[src/rtl/instr_sequencer_if.sv]
// Control bundle between the instruction sequencer and the datapath / instruction memory.
// Fetch handshake: imem_req is held for every FETCH cycle; a transfer happens in the cycle where imem_req and imem_ack are both 1.
interface instr_sequencer_if #(
    parameter int PC_WIDTH  = 32,
    parameter int CNT_WIDTH = 16
) ();
    logic [PC_WIDTH-1:0]  startPC;
    logic                 run;
    logic [4:0]           opcode;
    logic                 imem_ack;
    logic [PC_WIDTH-1:0]  pc;
    logic                 imem_req;
    logic                 ir_load;
    logic [3:0]           alu_op;
    logic                 regWrite;
    logic                 C_ART_reg;
    logic                 C_ART_data;
    logic [2:0]           state;
    logic                 halted;
    logic                 fault;
    logic [CNT_WIDTH-1:0] retired;

    modport master (
        input  startPC, run, opcode, imem_ack,
        output pc, imem_req, ir_load, alu_op, regWrite, C_ART_reg, C_ART_data,
               state, halted, fault, retired
    );

    modport slave (
        output startPC, run, opcode, imem_ack,
        input  pc, imem_req, ir_load, alu_op, regWrite, C_ART_reg, C_ART_data,
               state, halted, fault, retired
    );
endinterface

[src/rtl/instr_sequencer.sv]
// Multi-cycle FETCH/DECODE/EXEC/WB sequencer: owns the PC, commits one instruction per
// 4+ cycle pass, and stops in HALT or FAULT until reset.
module instr_sequencer #(
    parameter int PC_WIDTH   = 32,
    parameter int PC_STEP    = 4,
    parameter int WAIT_LIMIT = 15,
    parameter int CNT_WIDTH  = 16
) (
    input  logic              CLK,
    input  logic              RESET,
    instr_sequencer_if.master bus
);
    typedef enum logic [2:0] {
        S_IDLE   = 3'd0,
        S_FETCH  = 3'd1,
        S_DECODE = 3'd2,
        S_EXEC   = 3'd3,
        S_WB     = 3'd4,
        S_HALT   = 3'd5,
        S_FAULT  = 3'd6
    } state_t;

    localparam int WCW = (WAIT_LIMIT > 1) ? $clog2(WAIT_LIMIT) : 1;
    localparam logic [WCW-1:0] WAIT_LAST = WCW'(WAIT_LIMIT - 1);

    localparam logic [4:0] OP_AR   = 5'b00000;
    localparam logic [4:0] OP_T    = 5'b00001;
    localparam logic [4:0] OP_HALT = 5'b11111;
    localparam logic [3:0] ALU_AR  = 4'b0010;
    localparam logic [3:0] ALU_T   = 4'b0000;

    state_t               state_r;
    logic [PC_WIDTH-1:0]  pc_r;
    logic [CNT_WIDTH-1:0] retired_r;
    logic [WCW-1:0]       wait_cnt;
    logic                 cls_t;
    logic                 req_r;
    logic [3:0]           alu_op_r;
    logic                 rw_r;
    logic                 art_r;
    logic                 halted_r;
    logic                 fault_r;

    // Outputs are registered for the state being entered, so each branch sets them
    // explicitly on its transition; one-cycle signals fall back to 0 otherwise.
    always_ff @(posedge CLK) begin
        if (RESET) begin
            state_r   <= S_IDLE;
            pc_r      <= bus.startPC;
            retired_r <= '0;
            wait_cnt  <= '0;
            cls_t     <= 1'b0;
            req_r     <= 1'b0;
            alu_op_r  <= 4'b0000;
            rw_r      <= 1'b0;
            art_r     <= 1'b0;
            halted_r  <= 1'b0;
            fault_r   <= 1'b0;
        end else begin
            req_r    <= 1'b0;
            alu_op_r <= 4'b0000;
            rw_r     <= 1'b0;
            art_r    <= 1'b0;
            halted_r <= 1'b0;
            fault_r  <= 1'b0;
            case (state_r)
                S_IDLE: begin
                    pc_r     <= bus.startPC;
                    wait_cnt <= '0;
                    if (bus.run) begin
                        state_r <= S_FETCH;
                        req_r   <= 1'b1;
                    end
                end
                S_FETCH: begin
                    if (bus.imem_ack) begin
                        state_r  <= S_DECODE;
                        wait_cnt <= '0;
                    end else if (wait_cnt == WAIT_LAST) begin
                        state_r  <= S_FAULT;
                        fault_r  <= 1'b1;
                        wait_cnt <= '0;
                    end else begin
                        wait_cnt <= wait_cnt + WCW'(1);
                        req_r    <= 1'b1;
                    end
                end
                S_DECODE: begin
                    // The class is latched here; opcode is not looked at again.
                    case (bus.opcode)
                        OP_AR: begin
                            state_r  <= S_EXEC;
                            cls_t    <= 1'b0;
                            alu_op_r <= ALU_AR;
                            art_r    <= 1'b0;
                        end
                        OP_T: begin
                            state_r  <= S_EXEC;
                            cls_t    <= 1'b1;
                            alu_op_r <= ALU_T;
                            art_r    <= 1'b1;
                        end
                        OP_HALT: begin
                            state_r  <= S_HALT;
                            halted_r <= 1'b1;
                        end
                        default: begin
                            state_r <= S_FAULT;
                            fault_r <= 1'b1;
                        end
                    endcase
                end
                S_EXEC: begin
                    state_r  <= S_WB;
                    rw_r     <= 1'b1;
                    alu_op_r <= alu_op_r;
                    art_r    <= cls_t;
                end
                S_WB: begin
                    state_r <= S_FETCH;
                    req_r   <= 1'b1;
                    pc_r    <= pc_r + PC_WIDTH'(PC_STEP);
                    if (retired_r != {CNT_WIDTH{1'b1}})
                        retired_r <= retired_r + CNT_WIDTH'(1);
                end
                S_HALT: begin
                    halted_r <= 1'b1;
                end
                S_FAULT: begin
                    fault_r <= 1'b1;
                end
                default: begin
                    state_r <= S_FAULT;
                    fault_r <= 1'b1;
                end
            endcase
        end
    end

    assign bus.pc         = pc_r;
    assign bus.imem_req   = req_r;
    assign bus.ir_load    = req_r & bus.imem_ack;
    assign bus.alu_op     = alu_op_r;
    assign bus.regWrite   = rw_r;
    assign bus.C_ART_reg  = art_r;
    assign bus.C_ART_data = art_r;
    assign bus.state      = state_r;
    assign bus.halted     = halted_r;
    assign bus.fault      = fault_r;
    assign bus.retired    = retired_r;
endmodule

[src/flat_wrapper.sv]
// flat-port wrapper written by rule: the top's interface ports become plain ports
module instr_sequencer_flat 
#(
    parameter int PC_WIDTH   = 32,
    parameter int PC_STEP    = 4,
    parameter int WAIT_LIMIT = 15,
    parameter int CNT_WIDTH  = 16
)
  (CLK, RESET, bus_startPC, bus_run, bus_opcode, bus_imem_ack, bus_pc, bus_imem_req, bus_ir_load, bus_alu_op, bus_regWrite, bus_C_ART_reg, bus_C_ART_data, bus_state, bus_halted, bus_fault, bus_retired);
  instr_sequencer_if #(.PC_WIDTH(PC_WIDTH), .CNT_WIDTH(CNT_WIDTH)) bus_i ();
  input  logic CLK;
  input  logic RESET;
  input wire logic [$bits(bus_i.startPC)-1:0] bus_startPC;
  input wire logic [$bits(bus_i.run)-1:0] bus_run;
  input wire logic [$bits(bus_i.opcode)-1:0] bus_opcode;
  input wire logic [$bits(bus_i.imem_ack)-1:0] bus_imem_ack;
  output wire logic [$bits(bus_i.pc)-1:0] bus_pc;
  output wire logic [$bits(bus_i.imem_req)-1:0] bus_imem_req;
  output wire logic [$bits(bus_i.ir_load)-1:0] bus_ir_load;
  output wire logic [$bits(bus_i.alu_op)-1:0] bus_alu_op;
  output wire logic [$bits(bus_i.regWrite)-1:0] bus_regWrite;
  output wire logic [$bits(bus_i.C_ART_reg)-1:0] bus_C_ART_reg;
  output wire logic [$bits(bus_i.C_ART_data)-1:0] bus_C_ART_data;
  output wire logic [$bits(bus_i.state)-1:0] bus_state;
  output wire logic [$bits(bus_i.halted)-1:0] bus_halted;
  output wire logic [$bits(bus_i.fault)-1:0] bus_fault;
  output wire logic [$bits(bus_i.retired)-1:0] bus_retired;
  assign bus_i.startPC = bus_startPC;
  assign bus_i.run = bus_run;
  assign bus_i.opcode = bus_opcode;
  assign bus_i.imem_ack = bus_imem_ack;
  assign bus_pc = bus_i.pc;
  assign bus_imem_req = bus_i.imem_req;
  assign bus_ir_load = bus_i.ir_load;
  assign bus_alu_op = bus_i.alu_op;
  assign bus_regWrite = bus_i.regWrite;
  assign bus_C_ART_reg = bus_i.C_ART_reg;
  assign bus_C_ART_data = bus_i.C_ART_data;
  assign bus_state = bus_i.state;
  assign bus_halted = bus_i.halted;
  assign bus_fault = bus_i.fault;
  assign bus_retired = bus_i.retired;
  instr_sequencer #(.PC_WIDTH(PC_WIDTH), .PC_STEP(PC_STEP), .WAIT_LIMIT(WAIT_LIMIT), .CNT_WIDTH(CNT_WIDTH)) u_core (.CLK(CLK), .RESET(RESET), .bus(bus_i));
endmodule
[config.mk]
export PLATFORM = asap7
export DESIGN_NAME = instr_sequencer_flat
export DESIGN_NICKNAME = d
export VERILOG_FILES = /design/src/rtl/instr_sequencer_if.sv /design/src/rtl/instr_sequencer.sv /design/src/flat_wrapper.sv
export SDC_FILE = /design/constraint.sdc
export NUM_CORES = 1
export LEC_CHECK = 0
export BUFFER_PORTS_ARGS = -buffer_cell BUFx2_ASAP7_75t_R
export CAP_MARGIN = 20
export CORE_ASPECT_RATIO = 1.1
export CORE_MARGIN = 2.5
export CORE_UTILIZATION = 25
export CORNER = TC
export DETAILED_ROUTE_END_ITERATION = 16
export SYNTH_ARGS = -nofsm -noshare
export SYNTH_HDL_FRONTEND = slang
export SYNTH_SLANG_ARGS = --single-unit
[constraint.sdc]
# times in ps, capacitances in fF
create_clock -name CLK -period 800 [get_ports CLK]
set_input_delay 160 -clock CLK [delete_from_list [all_inputs] [get_ports CLK]]
set_output_delay 160 -clock CLK [all_outputs]
set_load 0.5 [all_outputs]
# After elaboration in Yosys (flattened, before gate mapping)
# Cells that the tools add are included.
[word_totals]
output_inout_bits = 62
word_cells = 66
reg_bits = 65
input_bits = 41
[op_classes]
mux = 26
n_bitwise = 2
reduce_logical = 12
add_sub_neg = 3
eq_ne = 12
[ops]
columns = ["operator", "n"]
rows = [
  ["$pmux 32 s2", 1],
  ["$add 32x3->32 const B", 1],
  ["$mux 32", 1],
  ["$pmux 3 s6", 1],
  ["$add 16x1->16 const B", 1],
  ["$ne 16x16->1 const B", 1],
  ["$pmux 4 s2", 2],
  ["$eq 3x3->1 const B", 3],
  ["$mux 1", 9],
  ["$mux 3", 3],
  ["$mux 4", 2],
  ["$eq 3x2->1 const B", 2],
  ["$pmux 1 s2", 3],
  ["$pmux 1 s3", 2],
  ["$pmux 3 s2", 1],
  ["$eq 5x1->1 const B", 1],
  ["$eq 5x5->1 const B", 1],
  ["$logic_not 5->1", 1],
  ["$add 4x1->4 const B", 1],
  ["$eq 4x4->1 const B", 1],
  ["$reduce_and 2->1", 2],
  ["$reduce_bool 2->1", 2],
  ["$reduce_or 2->1", 2],
  ["$reduce_or 4->1", 1],
  ["10 further kinds", 10],
]

# Longest topological paths before layout
# Gate-level depths: netlist of run 1.
[logic_depth]
word_depth = 4
depth_mapped = 7
mapped_depth_nobuf = 5

# Worst setup path after synthesis of run 1
# Ideal clock, no wire load.
[synth_path]
path_kind = "input -> register"
startpoint = "input RESET"
endpoint = "register u_core.pc_r[4] (netlist: u_core.bus.pc[4])"
arrival_ps = 326.2
stages = 5
setup_slack_ps = 453.4
setup_ps = 20.3
required_time_ps = 779.7
n_path_buf = 2
cell_sequence = "BUFx2 AO21x1 BUFx2 NAND2x1 OA222x2"
[synth_between]
elab_chain_len = 1
elab_cells_between_ends = 2
classes_between = "mux (1); reduce/logical (1)"
[synth_rtl]
columns = ["item", "line_no", "source"]
rows = [
  ["start, declared", "flat_wrapper.sv:12", "input logic RESET;"],
  ["$reduce_bool 3->1 (no line) / $mux 32 (equally long branches)", "--", ""],
  ["end signal, assigned", "instr_sequencer.sv:49", "pc_r <= bus.startPC;"],
  ["end signal, assigned", "instr_sequencer.sv:68", "pc_r <= bus.startPC;"],
  ["end signal, assigned", "instr_sequencer.sv:122", "pc_r <= pc_r + PC_WIDTH'(PC_STEP);"],
  ["end, declared", "instr_sequencer.sv:33", "logic [PC_WIDTH-1:0] pc_r;"],
]
# Several ways; a longest one is shown, not always the timed one.
# A chain may end at the register's enable or synchronous reset.

# Worst setup path after layout of run 1
[layout_path]
startpoint = "input RESET"
endpoint = "register u_core.pc_r[17] (netlist: u_core.bus.pc[17])"
# The elaborated chain is that of the path after synthesis.

==> results of run 1 <==
## cells by family after synthesis
kind of cell	synth area share [%]
flops	35.8
xor+xnor	1.59
other cells	0.0866
compound gates	24.1
simple gates	28.5
buf+inv	9.88
## through the flow
step / cells / worst slack [ps] / instance area, um2
6_report: 623 / 335 / 61.0
5_1_grt: 623 / 327 / 61.0
4_1_cts: 623 / 343 / 61.0
3_5_place_dp: 608 / 271 / 59.0
3_3_place_gp: 608 / 277 / 59.0
2_1_floorplan: 425 / 453 / 50.6
## state kept, by name (all words and copies together), names as in the netlist
register               cells
u_core.bus.pc             32
u_core.cls_t               1
u_core.bus.state           3
u_core.bus.fault           1
u_core.bus.C_ART_data      1
u_core.bus.halted          1
u_core.bus.alu_op          1
u_core.bus.regWrite        1
u_core.wait_cnt            4
u_core.bus.imem_req        1
u_core.bus.retired        16
## layer usage
| layer | GRT usage (%) | vias to the layer above |
|---|---|---|
| M1 | - | 1670 |
| M4 | 3.53 | 55 |
| M7 | 0 | - |
| M3 | 7.98 | 254 |
| M6 | 0 | 0 |
| M5 | 2.00 | 0 |
| M2 | 9.90 | 2308 |
## area by class of cell
cell class,instances,area (um2)
well taps,108,3.15
fillers,892,136
flip-flops and latches,62,18.1
clock inverters,1,0.0729
clock buffers,14,1.91
multi-input cells,266,27.4
tie cells,3,0.131
repair buffers,99,7.22
inverters,70,3.06
## where the power goes
group,switching (mW),internal (mW)
combinational,0.0332,0.0353
clock,0.0343,0.0451
sequential,0.0133,0.108
total,0.0809,0.188
## worst min path at each step
stage | start | endpoint | slack [ps] | cells past startpoint
2_1_floorplan | u_core.bus.retired[15] | u_core.bus.retired[15] | 55 | 1
3_3_place_gp | u_core.bus.retired[15] | u_core.bus.retired[15] | 58 | 1
3_5_place_dp | u_core.bus.retired[15] | u_core.bus.retired[15] | 58 | 1
4_1_cts | u_core.bus.retired[15] | u_core.bus.retired[15] | 58 | 1
5_1_grt | u_core.bus.retired[15] | u_core.bus.retired[15] | 61 | 1
6_report | u_core.bus.retired[15] | u_core.bus.retired[15] | 58 | 1
## synthesized netlist by cell type, types with 7 or more instances
cell type,count,area (um2)
INVx1,70,3.06
DFFHQNx1,62,18.1
AO21x1,38,3.32
OR3x1,30,2.62
NOR2x1,25,2.19
BUFx2,20,1.46
OR4x1,20,2.04
AND3x1,17,1.49
OA21x2,16,1.63
AND2x2,15,1.31
OAI21x1,12,1.40
AO32x1,10,1.17
OR2x2,10,0.875
OR5x1,10,1.17
NAND2x1,8,0.700
OA211x2,8,0.933
AO22x1,7,0.919
==> flow_summary.json, run 1 <==
{
  "status": "finished clean",
  "clk_pin_slew_ps": 23,
  "cp_data_required_time_ps": 849,
  "wl_per_cell_um": 2.32,
  "root_buffer": "BUFx4",
  "vias_per_cell": 6.88,
  "drt-total-wl_um": 1450,
  "synth.avg_cell_area_um2": 0.119,
  "slew_viol_final": 0,
  "cp_num_buf_inv": 2,
  "top_layer_used": "M5",
  "cts_hold_buf": 0,
  "dieArea_um2": 369,
  "fmax_ghz": 2.15,
  "core-area_um2": 197,
  "hold_class": "reg -> reg",
  "die_w_um": 18.5,
  "period_share_pct": 58.2,
  "cp_num_cells": 6,
  "cts_setup_buffers": 0,
  "power.total_mw": 0.269,
  "nets": 552,
  "worstSkewPairLatency_ps": 62,
  "grt_max_degree": 34,
  "rows": 54,
  "ys_ff_latch": 62,
  "die_h_um": 19.9,
  "grt.overflow.total": 0,
  "drc": 0,
  "slew_headroom_pct": 25.0,
  "vias": 4287,
  "rr_worst_depth": 4,
  "synthFlopType": "DFFHQNx1",
  "worst-r2r-setup-slack_ps": 390,
  "fin_worst_skew_ps": 3.94,
  "start_util_pct": 25.7,
  "slowest_delay_ps": 132,
  "m3_length_um": 605,
  "port_buffers": 99,
  "ir_drop_uv": 769,
  "cts_tree": "built",
  "postSynth.asyncResetShare_pct": 0,
  "cts_inserted_buffers": 9,
  "cts_buffer_depth": 2,
  "syn2layout_area_growth_pct": 20.8,
  "tns_ps": 0,
  "synth_cells": 423,
  "final_common_cell": "BUFx2",
  "cp_slowest_cell": "AND4x1",
  "cap_violations": 0,
  "hold_slack_ps": 57.6,
  "antennaDiodeCount": 0,
  "post_cts_resized": 0,
  "startpoint_type": "input pin",
  "p_leak_nw": 50.8,
  "r2r_end": "u_core.bus.pc[4]",
  "path_delay_family": "simple AND/OR/NAND/NOR gates",
  "crit_start": "RESET",
  "grt_usage_pct": 4.72,
  "ys_types": 36,
  "finalHoldViolCount": 0,
  "firstDrtPassIters": 4,
  "worstSetupPathType": "in -> reg",
  "m4RoutedLength_um": 219,
  "ys_seq_area_share_pct": 35.8,
  "powerDensity_mw_per_mm2": 4410,
  "yosysWarnings": 1,
  "ios": 103,
  "grt_pass1_vias": 4033,
  "crit_chain": "BUFx2 > INVx1 > AND4x1 > OA21x2 > OR2x2 > AO221x1",
  "grt_pass1_wl_um": 2190,
  "wl_m2_um": 538,
  "cts_max_level": 3,
  "period_minus_slack_ps": 465,
  "r2r_start": "u_core.bus.state[0]",
  "tightest_slew_ps": 240,
  "rsz0062_at_grt": "false",
  "finalSetupViolCount": 0,
  "clock_sinks": 62,
  "drt_iter0_markers": 141,
  "critPathMaxFanout": 33,
  "cp.arrival_ps": 514,
  "endpoint": "u_core.bus.pc[17]",
  "synth_area_um2": 50.5,
  "dp.final_hpwl_um": 1110,
  "worst_setup_path_end_kind": "flop",
  "utilization_pct": 31.0,
  "ant_nets": 0,
  "drive_above_1_share_pct": 34.2,
  "gp_congestion": 0.528,
  "final_cell_mix": "BUFx2 (99), INVx1 (70), DFFHQNx1 (62), AO21x1 (38), OR3x1 (30)"
}
Note: power is estimated with default switching activity, not from simulation.
==> run 2, diff against run 1 <==
==> constraint.sdc (replaced) <==
# times in ps, capacitances in fF
create_clock -name CLK -period 460 [get_ports CLK]
set_input_delay 92 -clock CLK [delete_from_list [all_inputs] [get_ports CLK]]
set_output_delay 92 -clock CLK [all_outputs]
set_load 0.5 [all_outputs]
==> run 2 against run 1 <==
Net effect:
- routed wire length increased by 0.48%
- sequential power increased by 74%
- register-to-register slack got worse by 320 ps
- via count increased by 0.35%
- count of clock-buffer cells in the layout decreased by 2
- sequential share of layout area decreased by 0.31 points
- total power increased by 82%
- critical endpoint unchanged
- largest cell class unchanged
- largest power group unchanged
==> flow_summary.json, run 2 (synthesis gave the netlist of run 1 again) <==
{
  "status": "finished clean",
  "die_w_um": 18.5,
  "worst_setup_path_end_kind": "flop",
  "ant_nets": 0,
  "fmax_ghz": 2.59,
  "cts_inserted_buffers": 9,
  "p_int_mw": 0.341,
  "grt_usage_pct": 4.64,
  "period_minus_slack_ps": 386,
  "cp_data_required_time_ps": 510,
  "cp.arrival_ps": 436,
  "port_buffers": 99,
  "fin_ws_ps": 74.1,
  "finalHoldViolCount": 0,
  "clk_pin_slew_ps": 25,
  "crit_start": "u_core.bus.state[1]",
  "path_delay_family": "simple AND/OR/NAND/NOR gates",
  "multi_input_area_um2": 27.4,
  "firstDrtPassIters": 4,
  "hold_class": "in -> reg",
  "largest_reg_flops": 32,
  "crit_chain": "INVx1 > OR4x1 > NOR2x1 > AND5x1 > AO221x1",
  "tns_ps": 0,
  "vias_per_cell": 6.86,
  "drc": 0,
  "power_frac_comb_pct": 24.5,
  "cts_tree": "built",
  "gp_congestion": 0.525,
  "core-area_um2": 197,
  "drive_above_1_share_pct": 34.7,
  "final_common_cell": "BUFx2",
  "p_leak_nw": 51.9,
  "switchingPower_mw": 0.149,
  "dieArea_um2": 369,
  "tightest_slew_ps": 165,
  "slowest_delay_ps": 98,
  "m3_length_um": 619,
  "worstSetupPathType": "reg -> reg",
  "wl_m2_um": 529,
  "root_buffer": "BUFx4",
  "seq_power_share_pct": 43.0,
  "finalSetupViolCount": 0,
  "rows": 54,
  "cap_violations": 0,
  "grt_max_degree": 34,
  "cts_hold_buf": 0,
  "fill_cells": 959,
  "nets": 555,
  "final_cell_mix": "BUFx2 (99), INVx1 (70), DFFHQNx1 (62), AO21x1 (38), OR3x1 (30)",
  "ir_drop_uv": 2870,
  "cp_num_buf_inv": 1,
  "period_share_pct": 83.9,
  "r2r_start": "u_core.bus.state[1]",
  "power.total_mw": 0.490,
  "wl_per_cell_um": 2.32,
  "drt-total-wl_um": 1450,
  "powerDensity_mw_per_mm2": 7940,
  "cts_buffer_depth": 2,
  "layout.cells.non_filler": 627,
  "grt_pass1_vias": 4069,
  "slew_viol_final": 0,
  "cp_slowest_cell": "OR4x1",
  "pre_cts_ws_ps": 77.4,
  "clock_sinks": 62,
  "stdcell_area_um2": 61.6,
  "final-seq-area_um2": 18.1,
  "rsz0062_at_grt": "false",
  "dp.final_hpwl_um": 1140,
  "cts_setup_buffers": 0,
  "post_cts_resized": 0,
  "startpoint_type": "flop",
  "place_inst": 611,
  "die_h_um": 19.9,
  "detailed_place.area_um2": 59.3,
  "ios": 103,
  "m4RoutedLength_um": 220,
  "drt_iter0_markers": 121,
  "fin_worst_skew_ps": 4.54,
  "slew_headroom_pct": 48.4,
  "grt_pass1_wl_um": 2170,
  "grt.overflow.total": 0,
  "sw_frac_of_total_pct": 30.3,
  "min_from": "bus_startPC[19]",
  "hold_slack_ps": 52.6,
  "top_layer_used": "M5",
  "critPathMaxFanout": 15,
  "syn2layout_area_growth_pct": 22.1,
  "vias": 4302,
  "utilization_pct": 31.3,
  "antennaDiodeCount": 0,
  "pwr-share-clk_pct": 32.5,
  "worstSkewPairLatency_ps": 63,
  "start_util_pct": 25.7,
  "cts_max_level": 3
}
## run 2: layout make-up
class / instances / share of cell area (%)
sequential: 62 / 29.3
clock buffer: 12 / 3.24
multi-input combinational: 266 / 44.4
clock inverter: 4 / 0.591
inverter: 70 / 4.97
tie: 3 / 0.213
tap: 108 / 5.11
timing repair buffer: 102 / 12.1
## run 2: power groups by stage
stage               sequential (mW)  combinational, mW  clock, mW
floorplan                     0.210             0.0880          0
global placement              0.216              0.122          0
detailed placement            0.217              0.123          0
CTS                           0.210              0.123      0.161
global route                  0.212              0.129      0.166
finish                        0.210              0.120      0.159
## run 2: per-layer routing
metal	up-vias	track usage, %
M7	-	0
M6	0	0
M5	0	1.73
M4	48	3.68
M3	268	8.36
M2	2309	9.14
M1	1677	-
## run 2: worst paths after layout
kind	endpoint	cells after the start	slack (ps)
max	u_core.bus.pc[17]	5	74
min	u_core.bus.pc[19]	2	53
max reg2reg	u_core.bus.pc[17]	5	74
min reg2reg	u_core.bus.retired[15]	1	59
==> run 3, diff against run 2 <==
--- a/config.mk
+++ b/config.mk
@@ -5,6 +5,7 @@
 export SDC_FILE = /design/constraint.sdc
 export NUM_CORES = 1
 export LEC_CHECK = 0
+export ABC_AREA = 1
 export BUFFER_PORTS_ARGS = -buffer_cell BUFx2_ASAP7_75t_R
 export CAP_MARGIN = 20
 export CORE_ASPECT_RATIO = 1.1
==> constraint.sdc (replaced) <==
# times in ps, capacitances in fF
create_clock -name CLK -period 340 [get_ports CLK]
set_input_delay 68 -clock CLK [delete_from_list [all_inputs] [get_ports CLK]]
set_output_delay 68 -clock CLK [all_outputs]
set_load 0.5 [all_outputs]
==> run 3 against run 2 <==
Net effect:
- combinational power rose to 4.0 times the previous value
- critical path depth rose by 1
- critical endpoint is now u_core.bus.pc[14]
- final cell count rose by 20%
- core utilization fell by 1.2 points
- hold slack got worse by 32 ps
- fmax rose by 31%
- flip-flop and latch count did not move
- register-to-register slack got worse by 28 ps
- critical path type unchanged
==> flow_summary.json, run 3 <==
{
  "synth_cells": 535,
  "cts_inserted_buffers": 9,
  "post_cts_resized": 0,
  "ant_nets": 0,
  "dp.final_hpwl_um": 1280,
  "nets": 671,
  "synthXorXnorAreaFrac_pct": 2.89,
  "m3_length_um": 662,
  "antennaDiodeCount": 0,
  "die_h_um": 21.5,
  "cts_max_level": 3,
  "hold_slack_ps": 20.9,
  "synth_area_um2": 61.6,
  "largest_reg_flops": 32,
  "startpoint_type": "flop",
  "rr_worst_depth": 6,
  "synthAdderAreaFrac_pct": 0,
  "ys_ff_latch": 62,
  "cts_tree": "built",
  "grt_max_degree": 40,
  "drive_above_1_share_pct": 31.5,
  "period_share_pct": 86.6,
  "cts_hold_buf": 0,
  "synth_simple_gate_area_share_pct": 33.3,
  "clock_sinks": 62,
  "clk_pin_slew_ps": 25,
  "layout.cells.non_filler": 755,
  "ys_seq_area_share_pct": 29.4,
  "core-area_um2": 241,
  "root_buffer": "BUFx4",
  "dieArea_um2": 428,
  "grt_usage_pct": 4.42,
  "worst_setup_path_end_kind": "flop",
  "cts_buffer_depth": 2,
  "critPathMaxFanout": 35,
  "p_leak_nw": 59.0,
  "m4RoutedLength_um": 175,
  "fin_worst_skew_ps": 3.90,
  "rsz0062_at_grt": "false",
  "grt_pass1_vias": 4246,
  "powerDensity_mw_per_mm2": 14500,
  "drt_iter0_markers": 63,
  "ys_types": 37,
  "hold_class": "in -> reg",
  "drc": 0,
  "port_buffers": 99,
  "synth_top_area_cell": "DFFHQNx1",
  "ios": 103,
  "worstSetupPathType": "reg -> reg",
  "synth_area_leaders": "DFFHQNx1 (29%), NOR2x1 (10%), NAND2x1 (9.0%)",
  "finalSetupViolCount": 0,
  "slew_viol_final": 0,
  "tightest_slew_ps": 130,
  "cp.arrival_ps": 356,
  "worstSkewPairLatency_ps": 64,
  "rows": 60,
  "grt.overflow.total": 0,
  "drt-total-wl_um": 1580,
  "finalHoldViolCount": 0,
  "min_path_cells": 3,
  "yosysWarnings": 1,
  "synth_commonest_cells": "INVx1 (81), NOR2x1 (72), NAND2x1 (63), DFFHQNx1 (62), AOI21x1 (36)",
  "synthFlopType": "DFFHQNx1",
  "postSynth.asyncResetShare_pct": 0,
  "wl_per_cell_um": 2.10,
  "synth_compound_area_share_pct": 24.0,
  "final_cell_mix": "BUFx2 (99), INVx1 (81), NOR2x1 (72), NAND2x1 (63), DFFHQNx1 (62)",
  "utilization_pct": 30.1,
  "place_inst": 739,
  "gp_congestion": 0.550,
  "synth_comb_area_leader": "simple AND/OR/NAND/NOR gates",
  "vias": 4555,
  "synth_top_area_share_pct": 29.4,
  "ir_drop_uv": 4130,
  "synth.avg_cell_area_um2": 0.115,
  "period_minus_slack_ps": 294,
  "synth_most_common_cell": "INVx1",
  "die_w_um": 20.0,
  "firstDrtPassIters": 4,
  "start_util_pct": 25.5,
  "tns_ps": 0,
  "cap_violations": 0,
  "grt_pass1_wl_um": 2380,
  "slew_headroom_pct": 59.3,
  "status": "finished clean",
  "vias_per_cell": 6.03,
  "cts_setup_buffers": 0,
  "syn2layout_area_growth_pct": 18.2,
  "wl_m2_um": 646,
  "fmax_ghz": 3.40,
  "final_common_cell": "BUFx2",
  "cp_data_required_time_ps": 401
}
run 3: cell count changes in the layout (fill, tap and decap cells not counted), sizes merged, moves of 18 or more:
cell and change:
NAND2 +61, NOR2 +51, AOI21 +31, OR3 -25, INV +22, OR4 -19
OAI21 +18
run 3: cells by family (layout without fill, tap and decap cells):
group,after synthesis,count (layout)
other,1,3
and+or+nand+nor,215,215
AOI/OAI and AO/OA,131,131
DFF,62,62
buffers and inverters,115,213
xor gates and xnor gates,11,11
run 3: per-layer routing:
layer	track usage [%]	up-vias	share of wire, %
M7	0	-	0
M6	0	0	0
M5	2.07	0	6.3
M4	2.63	64	11
M3	7.62	196	42
M2	9.50	2409	41
M1	-	1886	-
run 3: final timing paths:
check                      start                 to  slack (ps)
min              bus_startPC[22]  u_core.bus.pc[22]          21
min reg2reg     u_core.bus.pc[2]   u_core.bus.pc[2]          62
max reg2reg  u_core.bus.state[0]  u_core.bus.pc[14]          46
max          u_core.bus.state[0]  u_core.bus.pc[14]          46
run 3: per-stage QoR:
stage | cell area [um2] | setup WS, ps | total power [mW]
floorplan | 61.7 | 92.4 | 0.792
global placement | 70.9 | 38.8 | 0.908
detailed placement | 70.9 | 38.0 | 0.909
CTS | 72.8 | 46.2 | 1.07
global route | 72.8 | 31.4 | 1.11
finish | 72.8 | 45.7 | 1.05
run 3: cell type report:
cell class,count,area (um2)
Timing Repair Buffer,107,8.09
Tap cell,120,3.50
Fill cell,1164,169
Tie cell,3,0.131
Multi-Input combinational cell,357,37.0
Inverter,90,4.11
Sequential cell,62,18.1
Clock inverter,7,0.904
Clock buffer,9,0.919
run 3: where the power goes:
| part | switching (mW) | internal (mW) |
|---|---|---|
| clock network | 0.101 | 0.0601 |
| logic | 0.270 | 0.212 |
| registers | 0.0858 | 0.322 |
run 3: worst max-delay path, stage by stage, from the launching register on:
cell	delay, ps
DFFHQNx1	78
NAND2x2	45
AND2x4	31
INVx3	31
OA21x2	45
OA21x2	18
AO21x1	22
